### config.mk
export PLATFORM = asap7
export DESIGN_NAME = addsub_bist_ctrl_flat
export DESIGN_NICKNAME = d
export VERILOG_FILES = /design/src/rtl/addsub_pkg.sv /design/src/rtl/addsub_bist_ctrl_if.sv /design/src/rtl/addsub_vector_rom.sv /design/src/rtl/addsub_bist_ctrl.sv /design/src/flat_wrapper.sv
export SDC_FILE = /design/constraint.sdc
export NUM_CORES = 1
export LEC_CHECK = 0
export ABC_AREA = 0
export ABC_CLOCK_PERIOD_IN_PS = 1260
export BUFFER_PORTS_ARGS = -buffer_cell BUFx2_ASAP7_75t_R
export CORE_ASPECT_RATIO = 0.75
export CORE_MARGIN = 1
export CORE_UTILIZATION = 54
export CORNER = WC
export CTS_CLUSTER_SIZE = 14
export DETAILED_ROUTE_END_ITERATION = 12
export PLACE_DENSITY = 0.76
export SETUP_SLACK_MARGIN = 40.0
export SLEW_MARGIN = 20
export SYNTH_ARGS = -nofsm -noshare
export SYNTH_HDL_FRONTEND = slang
export SYNTH_SLANG_ARGS = --single-unit
### constraint.sdc
# times in ps, capacitances in fF
create_clock -name clk -period 1260 [get_ports clk]
set_input_delay 252 -clock clk [delete_from_list [all_inputs] [get_ports clk]]
set_output_delay 252 -clock clk [all_outputs]
set_load 2 [all_outputs]
### src/rtl/addsub_pkg.sv
// Shared definitions for the hybrid_cla self-test controller.
//   - bist_state_e : controller FSM states
//   - vec_t        : one test vector {a, b, c0}
//   - addsub_golden: reference model returning {carry, v, s}
//   - AS_W         : operand width; it must equal the hybrid_cla width
package addsub_pkg;

  localparam int          AS_W         = 15;
  localparam int          NUM_DIRECTED = 8;
  // Fibonacci taps 16,14,13,11 -> register bits 15,13,12,10
  localparam logic [15:0] LFSR_TAPS    = 16'hB400;

  typedef enum logic [2:0] {
    IDLE,
    DRIVE,
    SETTLE,
    CHECK,
    DONE
  } bist_state_e;

  typedef struct packed {
    logic [AS_W-1:0] a;
    logic [AS_W-1:0] b;
    logic            c0;
  } vec_t;

  // Reference add/subtract.
  // Carry is the raw carry-out, so a subtract with no borrow gives carry=1.
  function automatic logic [AS_W+1:0] addsub_golden(input logic [AS_W-1:0] a,
                                                    input logic [AS_W-1:0] b,
                                                    input logic            c0);
    logic [AS_W-1:0] bx;
    logic [AS_W:0]   sum;
    logic            v;
    bx  = c0 ? ~b : b;
    sum = {1'b0, a} + {1'b0, bx} + {{AS_W{1'b0}}, c0};
    v   = (a[AS_W-1] == bx[AS_W-1]) & (sum[AS_W-1] != a[AS_W-1]);
    return {sum[AS_W], v, sum[AS_W-1:0]};
  endfunction

endpackage

### src/rtl/addsub_bist_ctrl_if.sv
// Bus between the self-test controller and hybrid_cla.
//   master (controller): drives dut_a, dut_b and dut_c0; samples dut_s, dut_carry and dut_v.
//   slave  (adder)     : the reverse direction.
interface addsub_bist_ctrl_if #(
  parameter int WIDTH = 15
);
  logic [WIDTH-1:0] dut_a;
  logic [WIDTH-1:0] dut_b;
  logic             dut_c0;
  logic [WIDTH-1:0] dut_s;
  logic             dut_carry;
  logic             dut_v;

  modport master (output dut_a, dut_b, dut_c0, input dut_s, dut_carry, dut_v);
  modport slave  (input dut_a, dut_b, dut_c0, output dut_s, dut_carry, dut_v);
endinterface

### src/rtl/addsub_vector_rom.sv
// Directed-vector table for the self-test controller.
//   idx_i : vector index 0..7
//   vec_o : {a, b, c0}; entries 0-3 add and entries 4-7 subtract
// The vectors cover a plain add, positive overflow, carry-out with and
// without overflow, and borrow and overflow on subtract.
module addsub_vector_rom
  import addsub_pkg::*;
(
  input  logic [2:0] idx_i,
  output vec_t       vec_o
);

  always_comb begin
    vec_o = '0;
    unique case (idx_i)
      3'd0: vec_o = '{a: 15'h002F, b: 15'h001F, c0: 1'b0};
      3'd1: vec_o = '{a: 15'h3FFF, b: 15'h0001, c0: 1'b0};
      3'd2: vec_o = '{a: 15'h6000, b: 15'h6000, c0: 1'b0};
      3'd3: vec_o = '{a: 15'h4000, b: 15'h4000, c0: 1'b0};
      3'd4: vec_o = '{a: 15'h0007, b: 15'h0801, c0: 1'b1};
      3'd5: vec_o = '{a: 15'h3FD1, b: 15'h4003, c0: 1'b1};
      3'd6: vec_o = '{a: 15'h002F, b: 15'h001F, c0: 1'b1};
      3'd7: vec_o = '{a: 15'h5FD1, b: 15'h201F, c0: 1'b1};
      default: vec_o = '0;
    endcase
  end

endmodule

### src/rtl/addsub_bist_ctrl.sv
// On-chip self-test controller for the hybrid_cla adder/subtractor.
// It applies NUM_VECTORS vectors. Vectors 0-7 are directed; the rest are
// pseudo-random from a 16-bit LFSR. Each result is checked against a golden
// model, and the block reports pass/fail, a saturating error count and the
// first failing vector.
//   clk, rst     : clock and synchronous active-high reset
//   start_i      : one-cycle pulse; starts a run from IDLE or DONE
//   bus          : operands out, and sum/carry/overflow in (master modport)
//   busy_o       : high while a run is in progress
//   done_o       : high in DONE
//   pass_o       : valid with done_o; set when no mismatch was seen
//   err_count_o  : saturating mismatch count
//   fail_idx_o   : index of the first failing vector
//   fail_exp_o   : expected {carry, v, s} at the first failure
//   fail_got_o   : observed {carry, v, s} at the first failure
module addsub_bist_ctrl
  import addsub_pkg::*;
#(
  parameter int          WIDTH         = AS_W,
  parameter int          NUM_VECTORS   = 64,
  parameter int          SETTLE_CYCLES = 2,
  parameter logic [15:0] LFSR_SEED     = 16'hACE1,
  parameter int          ERR_W         = 8
) (
  input  logic                  clk,
  input  logic                  rst,
  input  logic                  start_i,
  addsub_bist_ctrl_if.master    bus,
  output logic                  busy_o,
  output logic                  done_o,
  output logic                  pass_o,
  output logic [ERR_W-1:0]      err_count_o,
  output logic [15:0]           fail_idx_o,
  output logic [WIDTH+1:0]      fail_exp_o,
  output logic [WIDTH+1:0]      fail_got_o
);

  localparam int SET_W = (SETTLE_CYCLES < 2) ? 1 : $clog2(SETTLE_CYCLES);

  bist_state_e        state_q, state_d;
  logic [15:0]        idx_q, idx_d;
  logic [SET_W-1:0]   settle_q, settle_d;
  logic [15:0]        lfsr_q, lfsr_d;
  logic [WIDTH-1:0]   a_q, a_d, b_q, b_d;
  logic               c0_q, c0_d;
  logic [ERR_W-1:0]   err_q, err_d;
  logic [15:0]        fidx_q, fidx_d;
  logic [WIDTH+1:0]   fexp_q, fexp_d, fgot_q, fgot_d;
  logic               pass_q, pass_d;

  vec_t               rom_vec;
  logic [WIDTH+1:0]   gold, got;
  logic               mismatch;

  addsub_vector_rom u_rom (
    .idx_i (idx_q[2:0]),
    .vec_o (rom_vec)
  );

  // The golden model uses the registered operands, so it is stable for the
  // whole settle/check window.
  assign gold     = addsub_golden(a_q, b_q, c0_q);
  assign got      = {bus.dut_carry, bus.dut_v, bus.dut_s};
  assign mismatch = (got != gold);

  always_comb begin
    state_d  = state_q;
    idx_d    = idx_q;
    settle_d = settle_q;
    lfsr_d   = lfsr_q;
    a_d      = a_q;
    b_d      = b_q;
    c0_d     = c0_q;
    err_d    = err_q;
    fidx_d   = fidx_q;
    fexp_d   = fexp_q;
    fgot_d   = fgot_q;
    pass_d   = pass_q;

    unique case (state_q)
      IDLE, DONE: begin
        // A start from DONE is a rerun. Clear all run results so that
        // nothing from the previous run is carried over.
        if (start_i) begin
          state_d = DRIVE;
          idx_d   = '0;
          lfsr_d  = LFSR_SEED;
          err_d   = '0;
          fidx_d  = '0;
          fexp_d  = '0;
          fgot_d  = '0;
          pass_d  = 1'b0;
        end
      end
      DRIVE: begin
        if (idx_q < 16'(NUM_DIRECTED)) begin
          a_d  = rom_vec.a;
          b_d  = rom_vec.b;
          c0_d = rom_vec.c0;
        end else begin
          // The operands come from the current LFSR value. The register
          // steps once for each random vector.
          a_d    = lfsr_q[14:0];
          b_d    = {lfsr_q[7:0], lfsr_q[15:9]};
          c0_d   = lfsr_q[15];
          lfsr_d = {lfsr_q[14:0], ^(lfsr_q & LFSR_TAPS)};
        end
        settle_d = '0;
        state_d  = SETTLE;
      end
      SETTLE: begin
        settle_d = settle_q + SET_W'(1);
        if (settle_q == SET_W'(SETTLE_CYCLES - 1)) state_d = CHECK;
      end
      CHECK: begin
        if (mismatch) begin
          if (err_q != '1) err_d = err_q + ERR_W'(1);
          // The count saturates and never returns to zero within a run, so a
          // zero count means that this is the first failure.
          if (err_q == '0) begin
            fidx_d = idx_q;
            fexp_d = gold;
            fgot_d = got;
          end
        end
        if (idx_q == 16'(NUM_VECTORS - 1)) begin
          state_d = DONE;
          pass_d  = (err_d == '0);
        end else begin
          idx_d   = idx_q + 16'd1;
          state_d = DRIVE;
        end
      end
      default: state_d = IDLE;
    endcase
  end

  always_ff @(posedge clk) begin
    if (rst) begin
      state_q  <= IDLE;
      idx_q    <= '0;
      settle_q <= '0;
      lfsr_q   <= LFSR_SEED;
      a_q      <= '0;
      b_q      <= '0;
      c0_q     <= 1'b0;
      err_q    <= '0;
      fidx_q   <= '0;
      fexp_q   <= '0;
      fgot_q   <= '0;
      pass_q   <= 1'b0;
    end else begin
      state_q  <= state_d;
      idx_q    <= idx_d;
      settle_q <= settle_d;
      lfsr_q   <= lfsr_d;
      a_q      <= a_d;
      b_q      <= b_d;
      c0_q     <= c0_d;
      err_q    <= err_d;
      fidx_q   <= fidx_d;
      fexp_q   <= fexp_d;
      fgot_q   <= fgot_d;
      pass_q   <= pass_d;
    end
  end

  assign bus.dut_a   = a_q;
  assign bus.dut_b   = b_q;
  assign bus.dut_c0  = c0_q;
  assign busy_o      = (state_q == DRIVE) || (state_q == SETTLE) || (state_q == CHECK);
  assign done_o      = (state_q == DONE);
  assign pass_o      = pass_q;
  assign err_count_o = err_q;
  assign fail_idx_o  = fidx_q;
  assign fail_exp_o  = fexp_q;
  assign fail_got_o  = fgot_q;

endmodule

### src/flat_wrapper.sv
// flat-port wrapper written by rule: the top's interface ports become plain ports
module addsub_bist_ctrl_flat import addsub_pkg::*;
#(
  parameter int          WIDTH         = AS_W,
  parameter int          NUM_VECTORS   = 64,
  parameter int          SETTLE_CYCLES = 2,
  parameter logic [15:0] LFSR_SEED     = 16'hACE1,
  parameter int          ERR_W         = 8
)
  (clk, rst, start_i, busy_o, done_o, pass_o, err_count_o, fail_idx_o, fail_exp_o, fail_got_o, bus_dut_a, bus_dut_b, bus_dut_c0, bus_dut_s, bus_dut_carry, bus_dut_v);
  addsub_bist_ctrl_if #(.WIDTH(WIDTH)) bus_i ();
  input  logic clk;
  input  logic rst;
  input  logic start_i;
  output logic busy_o;
  output logic done_o;
  output logic pass_o;
  output logic [ERR_W-1:0] err_count_o;
  output logic [15:0] fail_idx_o;
  output logic [WIDTH+1:0] fail_exp_o;
  output logic [WIDTH+1:0] fail_got_o;
  output wire logic [$bits(bus_i.dut_a)-1:0] bus_dut_a;
  output wire logic [$bits(bus_i.dut_b)-1:0] bus_dut_b;
  output wire logic [$bits(bus_i.dut_c0)-1:0] bus_dut_c0;
  input wire logic [$bits(bus_i.dut_s)-1:0] bus_dut_s;
  input wire logic [$bits(bus_i.dut_carry)-1:0] bus_dut_carry;
  input wire logic [$bits(bus_i.dut_v)-1:0] bus_dut_v;
  assign bus_dut_a = bus_i.dut_a;
  assign bus_dut_b = bus_i.dut_b;
  assign bus_dut_c0 = bus_i.dut_c0;
  assign bus_i.dut_s = bus_dut_s;
  assign bus_i.dut_carry = bus_dut_carry;
  assign bus_i.dut_v = bus_dut_v;
  addsub_bist_ctrl #(.WIDTH(WIDTH), .NUM_VECTORS(NUM_VECTORS), .SETTLE_CYCLES(SETTLE_CYCLES), .LFSR_SEED(LFSR_SEED), .ERR_W(ERR_W)) u_core (.clk(clk), .rst(rst), .start_i(start_i), .bus(bus_i), .busy_o(busy_o), .done_o(done_o), .pass_o(pass_o), .err_count_o(err_count_o), .fail_idx_o(fail_idx_o), .fail_exp_o(fail_exp_o), .fail_got_o(fail_got_o));
endmodule
==> flow_summary.ini, run 1 <==
[detailed_routing]
wl_mm = 2.82
first_iter_violations = 316
wl_per_cell_um = 2.23
drt_pre_antenna_iters = 6
ant_nets = 0
vias = 9884
drc = 0
via_per_inst = 7.80

[sta]
finalHoldViolCount = 0
fin_ws_ps = 232
slew_headroom_pct = 23.8
skew_ps = 10.5
worstMarginPinSlew_ps = 244
tns_ps = 0
min_period_ps = 1028
setup_viol = 0
period_share_pct = 81.6
drv_slew = 0
fmax_mhz = 973
rsz0062_at_grt = no

[worst_hold_path]
hold_path_end = u_core.fail_exp_o[16]$_SDFFE_PP0P_
holdCritStartpoint = u_core.fail_exp_o[16]$_SDFFE_PP0P_
hold_depth = 2
hp-class = reg2reg

[clocking]
cts_htree_levels = 4
clk-insertion-delay-late_ps = 127
cts_root_buf = BUFx4
path_clk_slew_ps = 24
cts_buffer_depth = 2
cts_setup_buffers = 0
cts_inserted_buffers = 17
clock_sinks = 138
ctsResizeCount = 0
hold_buffers = 0
cts_tree = built

[setup_path]
worstPathArrival_ps = 1130
worst_setup_path_end_kind = flip-flop
worst-setup-path-type = reg2reg
max_stage_delay_ps = 124
timing.rr.start = u_core.bus.dut_c0$_SDFFE_PP0P_
slowest_stage = DFFHQNx2
startpoint_type = flip-flop
rr_endpoint = u_core.fail_got_o[5]$_SDFFE_PP0P_
required_ps = 1362
r2r_cells = 13
crit_chain = BUFx2, OA211x2, OA21x2, OR3x1, NAND2x1, XNOR2x2, XNOR2x2, AND5x2, AND5x2, OR3x1, BUFx5, AND3x1, OA21x2
crit_fanout = 64
rrSetupSlack_ps = 232

[global_route]
grt_max_degree = 65
m2_usage_pct = 26.5
grt_pass1_wl_mm = 4.34
grt_overflow_total = 0
grtUsagem3_pct = 19.8
top_usage_layer = M2
use_m4_pct = 3.01
grt_usage_pct = 10.7
grt_pass1_vias = 8403

[die]
rows = 50
initial_core_util_pct = 54.7
core-area_um2 = 245
io_pins = 112
die_h_um = 15.6
die-area_um2 = 316
die_x_um = 20.2

[finish]
final_cell_area_um2 = 145
fin_cells = 1267
nNetsFinal = 1175
final_layout_size_suffix_gt1_share_pct = 41.6
syn_to_final_growth_pct = 8.01
n_antenna_cell = 0

[placed_design]
place_inst = 1231
gp_congestion = 0.606
place_ws_ps = 255
placedInstanceArea_um2 = 138
dp_hpwl_mm = 2.12
numPortBuffers = 111

[yosys]
synthTopCellsByCount = DFFHQNx1, INVx1, AND3x1
yosys.area_share.simple_pct = 27.8
syn-num-nets = 1123
synthArstFlopShare_pct = 0
ys_ff_latch = 138
yosys.area.top_type = DFFHQNx1
synth_top_area_share_pct = 30.0
ys_types = 45
synth-main-ff-cell = DFFHQNx1
synth_warnings = 1
synthesis.area_um2 = 134
synth_fa_ha_area_share_pct = 0.446
synth_most_common_cell = DFFHQNx1
synth_comb_area_leader = simple AND/OR/NAND/NOR gates
synthXorXnorAreaFrac_pct = 9.40
synthTopCellsByArea = DFFHQNx1, XNOR2x2, OA21x2
yosysSeqAreaShare_pct = 30.0
syn_avg_cell_area_um2 = 0.122
netlist_instances = 1102
synth_compound_area_share_pct = 22.6

[power_and_ir_drop]
power_density_mw_per_mm2 = 2550
p_sw_share_pct = 34.8
p_int_mw = 0.238
leakage_nw = 2090
p_switching_mw = 0.129
vdd_drop_max_mv = 1.10
seq_power_share_pct = 33.1
power_frac_comb_pct = 39.1
fin_total_pwr_mw = 0.369
clkPwrFrac_pct = 27.8

[outcome]
status = finished, final reports clean

[run]
cap_violations = 0
[layer usage]
| metal | wire (um) | share of wire (%) |
|---|---|---|
| M7 | 0 | 0 |
| M5 | 76 | 2.7 |
| M6 | 0 | 0 |
| M3 | 1300 | 46 |
| M4 | 322 | 11 |
| M2 | 1120 | 40 |
[sequential cells by signal, indices dropped and copies added, names as in the netlist, 8 cells and up]
signal,count
u_core.fail_exp_o,17
u_core.fail_got_o,17
u_core.fail_idx_o,16
u_core.idx_q,16
u_core.lfsr_q,16
u_core.bus.dut_a,15
u_core.bus.dut_b,15
u_core.u_rom.vec_o,12
u_core.err_count_o,8
[placed cells by master (no fill, tap or decap), types with 6 or more instances in the layout]
cell | Yosys | layout
DFFHQNx1 | 138 | 137
BUFx2 | 72 | 118
INVx1 | 113 | 112
AND3x1 | 88 | 88
OA21x2 | 85 | 85
AND2x2 | 84 | 84
NAND2x1 | 68 | 68
OR3x1 | 59 | 59
NOR2x1 | 56 | 56
XNOR2x2 | 55 | 55
OA211x2 | 52 | 52
AO21x1 | 50 | 50
OAI21x1 | 20 | 20
BUFx10 | 1 | 19
OR2x2 | 18 | 18
XOR2x2 | 17 | 17
AOI21x1 | 14 | 14
OAI22x1 | 13 | 13
AND4x1 | 11 | 11
AO32x1 | 9 | 9
AO22x1 | 8 | 8
OR4x1 | 8 | 8
NAND3x1 | 6 | 6
[area by class of cell]
cell class | count | area (um2)
Fill cell | 1237 | 100
Multi-Input combinational cell | 757 | 80.6
Sequential cell | 138 | 40.3
Timing Repair Buffer | 123 | 9.36
Inverter | 117 | 5.21
Clock buffer | 21 | 4.01
Tap cell | 100 | 2.92
Clock inverter | 11 | 2.43
[stage by stage]
stage               hold WS (ps)  utilization (%)
CTS                         98.4             58.9
floorplan                   94.2                -
finish                      98.6             59.1
global placement            96.9             56.2
detailed placement          97.0             56.2
global route                 100             59.1
[worst max path at each step]
| stage | slack [ps] | start | endpoint |
|---|---|---|---|
| floorplan | 264 | u_core.bus.dut_c0$_SDFFE_PP0P_ | u_core.fail_got_o[0]$_SDFFE_PP0P_ |
| global placement | 263 | u_core.bus.dut_c0$_SDFFE_PP0P_ | u_core.fail_exp_o[9]$_SDFFE_PP0P_ |
| detailed placement | 255 | u_core.bus.dut_c0$_SDFFE_PP0P_ | u_core.fail_got_o[0]$_SDFFE_PP0P_ |
| CTS | 252 | u_core.bus.dut_c0$_SDFFE_PP0P_ | u_core.fail_got_o[5]$_SDFFE_PP0P_ |
| global route | 207 | u_core.bus.dut_c0$_SDFFE_PP0P_ | u_core.fail_exp_o[10]$_SDFFE_PP0P_ |
| finish | 232 | u_core.bus.dut_c0$_SDFFE_PP0P_ | u_core.fail_got_o[5]$_SDFFE_PP0P_ |
[critical path, delay by kind of cell, from the launching register on]
| family | cells | cell delay [ps] |
|---|---|---|
| AOI/OAI and AO/OA | 3 | 188 |
| xor gates and xnor gates | 2 | 110 |
| buffers and inverters | 2 | 199 |
| DFF | 1 | 124 |
| and+or+nand+nor | 6 | 346 |
[power groups by stage]
stage          clock network [mW]  registers (mW)  logic (mW)
2_1_floorplan                   0           0.121       0.135
5_1_grt                     0.107           0.123       0.150
3_3_place_gp                    0           0.126       0.142
3_5_place_dp                    0           0.126       0.142
4_1_cts                     0.103           0.122       0.143
6_report                    0.103           0.122       0.144
[cells by family (layout without fill, tap and decap cells)]
family,after synthesis,in the layout
AND/OR/NAND/NOR,406,406
adder cells (fa/ha/maj),4,4
buffers and inverters,207,272
AO/OA/AOI/OAI,269,269
XOR/XNOR,78,78
flip-flops,138,138
No activity file was read; power rests on OpenSTA's default activity.
==> run 2, diff against run 1 <==
--- a/config.mk
+++ b/config.mk
@@ -6,7 +6,7 @@
 export NUM_CORES = 1
 export LEC_CHECK = 0
 export ABC_AREA = 0
-export ABC_CLOCK_PERIOD_IN_PS = 1260
+export ABC_CLOCK_PERIOD_IN_PS = 980
 export BUFFER_PORTS_ARGS = -buffer_cell BUFx2_ASAP7_75t_R
 export CORE_ASPECT_RATIO = 0.75
 export CORE_MARGIN = 1
==> constraint.sdc (replaced) <==
# times in ps, capacitances in fF
create_clock -name clk -period 980 [get_ports clk]
set_input_delay 196 -clock clk [delete_from_list [all_inputs] [get_ports clk]]
set_output_delay 196 -clock clk [all_outputs]
set_load 2 [all_outputs]
==> flow_summary.ini, run 2 (synthesis results as in run 1) <==
[power_and_ir_drop]
p_int_mw = 0.322
vdd_drop_max_mv = 1.29
leakage_nw = 2130
power_frac_comb_pct = 38.7
clkPwrFrac_pct = 29.4
power_density_mw_per_mm2 = 3340
p_sw_share_pct = 33.5
p_switching_mw = 0.163
seq_power_share_pct = 31.9

[detailed_routing]
ant_nets = 0
first_iter_violations = 342
vias = 9938
wl_per_cell_um = 2.24
via_per_inst = 7.76
drc = 0
drt_pre_antenna_iters = 4
wl_mm = 2.87

[die]
die_x_um = 20.2
initial_core_util_pct = 54.7
die-area_um2 = 316
die_h_um = 15.6
rows = 50
io_pins = 112
core-area_um2 = 245

[setup_path]
cp_common_cell = AO21x1
worst_setup_path_end_kind = flip-flop
rrSetupSlack_ps = 58
required_ps = 1077
worst-setup-path-type = reg2reg
max_stage_delay_ps = 102
crit_fanout = 7
worstPathArrival_ps = 1019
rr_endpoint = u_core.err_count_o[5]$_SDFFE_PP0P_
timing.rr.start = u_core.bus.dut_c0$_SDFFE_PP0P_
crit_chain = AND2x4, AO21x1, FAx1, INVx1, AND2x2, MAJx2, OR3x1, AO21x1, AO21x1, AO32x1, OA211x2, AND5x2, BUFx3, OR4x2, OR3x1, AOI221x1
slowest_stage = DFFHQNx2
startpoint_type = flip-flop
r2r_cells = 16

[finish]
final_cell_mix = DFFHQNx1, BUFx2, INVx1
nNetsFinal = 1188
final_common_cell = DFFHQNx1
syn_to_final_growth_pct = 8.80
n_antenna_cell = 0
final_layout_size_suffix_gt1_share_pct = 42.3
nFillCells = 1302

[placed_design]
dp_hpwl_mm = 2.18
numPortBuffers = 111
gp_congestion = 0.599

[clocking]
cts_setup_buffers = 0
cts_root_buf = BUFx4
cts_htree_levels = 4
path_clk_slew_ps = 24
clk-insertion-delay-late_ps = 127
clock_sinks = 138
cts_tree = built
cts_inserted_buffers = 17
cts_buffer_depth = 2

[sta]
period_share_pct = 94.1
setup_viol = 0
whs_ps = 99.1
slew_headroom_pct = 25.4
tns_ps = 0
skew_ps = 9.28
drv_slew = 0
rsz0062_at_grt = no
fmax_mhz = 1080
finalHoldViolCount = 0
worstMarginPinSlew_ps = 239
min_period_ps = 922

[worst_hold_path]
hp-class = reg2reg
holdCritStartpoint = u_core.fail_exp_o[16]$_SDFFE_PP0P_
hold_path_end = u_core.fail_exp_o[16]$_SDFFE_PP0P_
hold_depth = 2

[global_route]
grt_pass1_wl_mm = 4.41
grt_max_degree = 49
grt_pass1_vias = 8560
grt_overflow_total = 0
grt_usage_pct = 10.8

[outcome]
status = finished, final reports clean

[run]
cap_violations = 0
==> run 2: area by class of cell <==
type	instances	area [um2]	share of cell area (%)
well taps	100	2.92	2.00
repair buffers	136	10.6	7.28
clock buffers	24	4.96	3.40
clock inverters	8	1.21	0.830
flip-flops and latches	138	40.3	27.6
inverters	117	5.21	3.57
multi-input cells	757	80.7	55.3
==> run 2: power by group through the flow <==
stage,Combinational (mW),Clock (mW),Sequential (mW)
after global routing,0.196,0.149,0.156
final,0.189,0.143,0.155
after global placement,0.186,0,0.160
after CTS,0.188,0.144,0.155
after detailed placement,0.188,0,0.160
after floorplan,0.174,0,0.156
==> run 2: what timing repair did <==
item                                    CTS  global route
endpoints found under the setup margin    1            32
hold buffers                              0             0
endpoints found under the hold margin     0             0
pin swaps                                 0             1
gates resized for setup                   1             4
==> run 2: stage by stage <==
step	setup WS, ps	instance area [um2]	utilization, %	std cells	total power, mW
2_1_floorplan	29.8	134	-	1102	0.330
3_3_place_gp	54.9	139	56.6	1242	0.346
3_5_place_dp	47.6	139	56.8	1244	0.348
4_1_cts	50.2	145	59.3	1276	0.487
5_1_grt	41.6	146	59.6	1280	0.501
6_report	57.9	146	59.6	1280	0.488
==> run 2: how the worst max path moves through the flow <==
stage                                    from                                  to  slack, ps  cells after the start
6_report       u_core.bus.dut_c0$_SDFFE_PP0P_  u_core.err_count_o[5]$_SDFFE_PP0P_         58                     16
2_1_floorplan  u_core.bus.dut_c0$_SDFFE_PP0P_   u_core.fail_got_o[0]$_SDFFE_PP0P_         30                     19
4_1_cts        u_core.bus.dut_c0$_SDFFE_PP0P_  u_core.err_count_o[5]$_SDFFE_PP0P_         50                     15
3_3_place_gp   u_core.bus.dut_c0$_SDFFE_PP0P_  u_core.err_count_o[5]$_SDFFE_PP0P_         55                     15
3_5_place_dp   u_core.bus.dut_c0$_SDFFE_PP0P_  u_core.err_count_o[5]$_SDFFE_PP0P_         48                     15
5_1_grt        u_core.bus.dut_c0$_SDFFE_PP0P_  u_core.err_count_o[5]$_SDFFE_PP0P_         42                     15
==> run 2: layer usage <==
metal / global-route usage [%] / share of wire (%) / wire length [um] / vias to the layer above
M7: 0 / 0 / 0 / -
M6: 0 / 0 / 0 / 0
M5: 1.95 / 2.1 / 60 / 0
M4: 3.28 / 11 / 309 / 97
M3: 20.3 / 47 / 1350 / 632
M2: 27.3 / 40 / 1160 / 5383
M1: - / - / - / 3826
==> run 2: critical path: cells and delay by family, from the launching register on <==
family	cells	cell delay, ps
AO/OA/AOI/OAI	6	262
adder cells (fa/ha/maj)	2	106
buffers and inverters	2	85
flip-flops	1	102
AND/OR/NAND/NOR	6	335
==> run 3, diff against run 2 <==
--- a/config.mk
+++ b/config.mk
@@ -12,6 +12,7 @@
 export CORE_MARGIN = 1
 export CORE_UTILIZATION = 54
 export CORNER = WC
+export CTS_BUF_LIST = BUFx4_ASAP7_75t_R BUFx8_ASAP7_75t_R BUFx16f_ASAP7_75t_R
 export CTS_CLUSTER_SIZE = 14
 export DETAILED_ROUTE_END_ITERATION = 12
 export PLACE_DENSITY = 0.76
==> flow_summary.ini, run 3 (synthesis results as in run 1) <==
[power_and_ir_drop]
vdd_drop_max_mv = 2.02
leakage_nw = 2160
power_density_mw_per_mm2 = 3560

[clocking]
hold_buffers = 0
cts_tree = built
cts_inserted_buffers = 17
cts_buffer_depth = 2
cts_root_buf = BUFx4
cts_htree_levels = 4
clock_sinks = 138
clk-insertion-delay-late_ps = 158
path_clk_slew_ps = 22
cts_setup_buffers = 0

[detailed_routing]
wl_per_cell_um = 2.25
vias = 9818
drc = 0
drt_pre_antenna_iters = 4
first_iter_violations = 346
wl_mm = 2.87
via_per_inst = 7.68
ant_nets = 0

[sta]
tns_ps = 0
min_period_ps = 925
setup_viol = 0
drv_slew = 0
whs_ps = 82.5
slew_headroom_pct = 24.7
skew_ps = 11.3
fin_ws_ps = 55.2
worstMarginPinSlew_ps = 241
fmax_mhz = 1080
rsz0062_at_grt = yes
finalHoldViolCount = 0
period_share_pct = 94.4

[placed_design]
numPortBuffers = 111
place_ws_ps = 47.6
dp_hpwl_mm = 2.18
gp_congestion = 0.599

[die]
core-area_um2 = 245
initial_core_util_pct = 54.7
die-area_um2 = 316
die_x_um = 20.2
io_pins = 112
rows = 50
die_h_um = 15.6

[finish]
final_layout_size_suffix_gt1_share_pct = 42.2
syn_to_final_growth_pct = 9.78
n_antenna_cell = 0
nNetsFinal = 1186
finish.utilization_pct = 60.1
final_common_cell = DFFHQNx1
final_cell_mix = DFFHQNx1, BUFx2, INVx1

[global_route]
grt_usage_pct = 10.9
grt_pass1_vias = 8569
grt_max_degree = 49
grt_pass1_wl_mm = 4.42
grt_overflow_total = 0

[setup_path]
crit_fanout = 7
crit_chain = AND2x4, AO21x1, FAx1, INVx1, AND2x2, MAJx2, OR3x1, AO21x1, AO21x1, AO32x1, OA211x2, AND5x2, BUFx3, OR4x2, OR3x1, AOI221x1
slowest_stage = DFFHQNx2
rrSetupSlack_ps = 55
cp_common_cell = AO21x1
startpoint_type = flip-flop
path_buf_inv = 2
worstPathArrival_ps = 1052
max_stage_delay_ps = 102
path_delay_family = simple AND/OR/NAND/NOR gates
worst-setup-path-type = reg2reg
worst_setup_path_end_kind = flip-flop
required_ps = 1107

[outcome]
status = finished, final reports clean

[run]
cap_violations = 0

[worst_hold_path]
hp-class = in2reg
==> run 3: cell count changes in the layout (fill, tap and decap cells not counted), moves of 2 or more <==
cell     previous run  this run
BUFx16f             0        18
BUFx4f              4         1
BUFx10             18         0
BUFx8               0         3
INVx2               4         6
BUFx24              2         0
==> run 3: path summary, 6_finish.rpt <==
kind,end,cells past startpoint,startpoint
worst max-delay path,u_core.err_count_o[5]$_SDFFE_PP0P_,16,u_core.bus.dut_c0$_SDFFE_PP0P_
worst min-delay path,u_core.state_q[2]$_SDFFE_PP0P_,3,start_i
worst min register to register,u_core.bus.dut_a[14]$_SDFFE_PP0P_,2,u_core.u_rom.vec_o[30]$_DFF_P_
worst max register to register,u_core.err_count_o[5]$_SDFFE_PP0P_,16,u_core.bus.dut_c0$_SDFFE_PP0P_
==> run 3: layout make-up <==
cell class	instances	area, um2
sequential	138	40.3
fill	1283	97.8
multi-input combinational	757	80.7
clock buffer	22	6.33
tap	100	2.92
clock inverter	10	1.33
timing repair buffer	134	10.4
inverter	117	5.21
==> run 3: metal layers <==
metal  GRT usage, %  wire length (um)  vias to the layer above  part of all wire [%]
M2             27.4              1160                     5310                    40
M4             2.99               301                       93                    10
M5             2.24                61                        0                   2.1
M1                -                 -                     3823                     -
M7                0                 0                        -                     0
M6                0                 0                        0                     0
M3             20.5              1350                      592                    47
==> run 3: through the flow <==
| stage | std cells | power (mW) | instance area [um2] |
|---|---|---|---|
| 2_1_floorplan | 1102 | 0.330 | 134 |
| 3_3_place_gp | 1242 | 0.346 | 139 |
| 3_5_place_dp | 1244 | 0.348 | 139 |
| 4_1_cts | 1276 | 0.523 | 147 |
| 5_1_grt | 1278 | 0.538 | 147 |
| 6_report | 1278 | 0.524 | 147 |
==> run 3: repair_timing <==
item                       CTS  global route
pin swaps                    0             1
setup endpoints to repair    1            41
hold endpoints to repair     0             0
resized for setup            1             5
==> run 3: worst register-to-register path, stage delays in order, from the launching register on <==
cell and delay, ps:
DFFHQNx2 102, AND2x4 40, AO21x1 37, FAx1 58, INVx1 40, AND2x2 43, MAJx2 48, OR3x1 61
AO21x1 48, AO21x1 48, AO32x1 50, OA211x2 55, AND5x2 48, BUFx3 46, OR4x2 93, OR3x1 53
AOI221x1 24
==> run 3: power breakdown <==
| group | total [mW] | internal, mW | switching, mW |
|---|---|---|---|
| logic | 0.189 | 0.0905 | 0.0968 |
| registers | 0.156 | 0.146 | 0.00957 |
| clock network | 0.179 | 0.115 | 0.0635 |
| total | 0.524 | 0.352 | 0.170 |
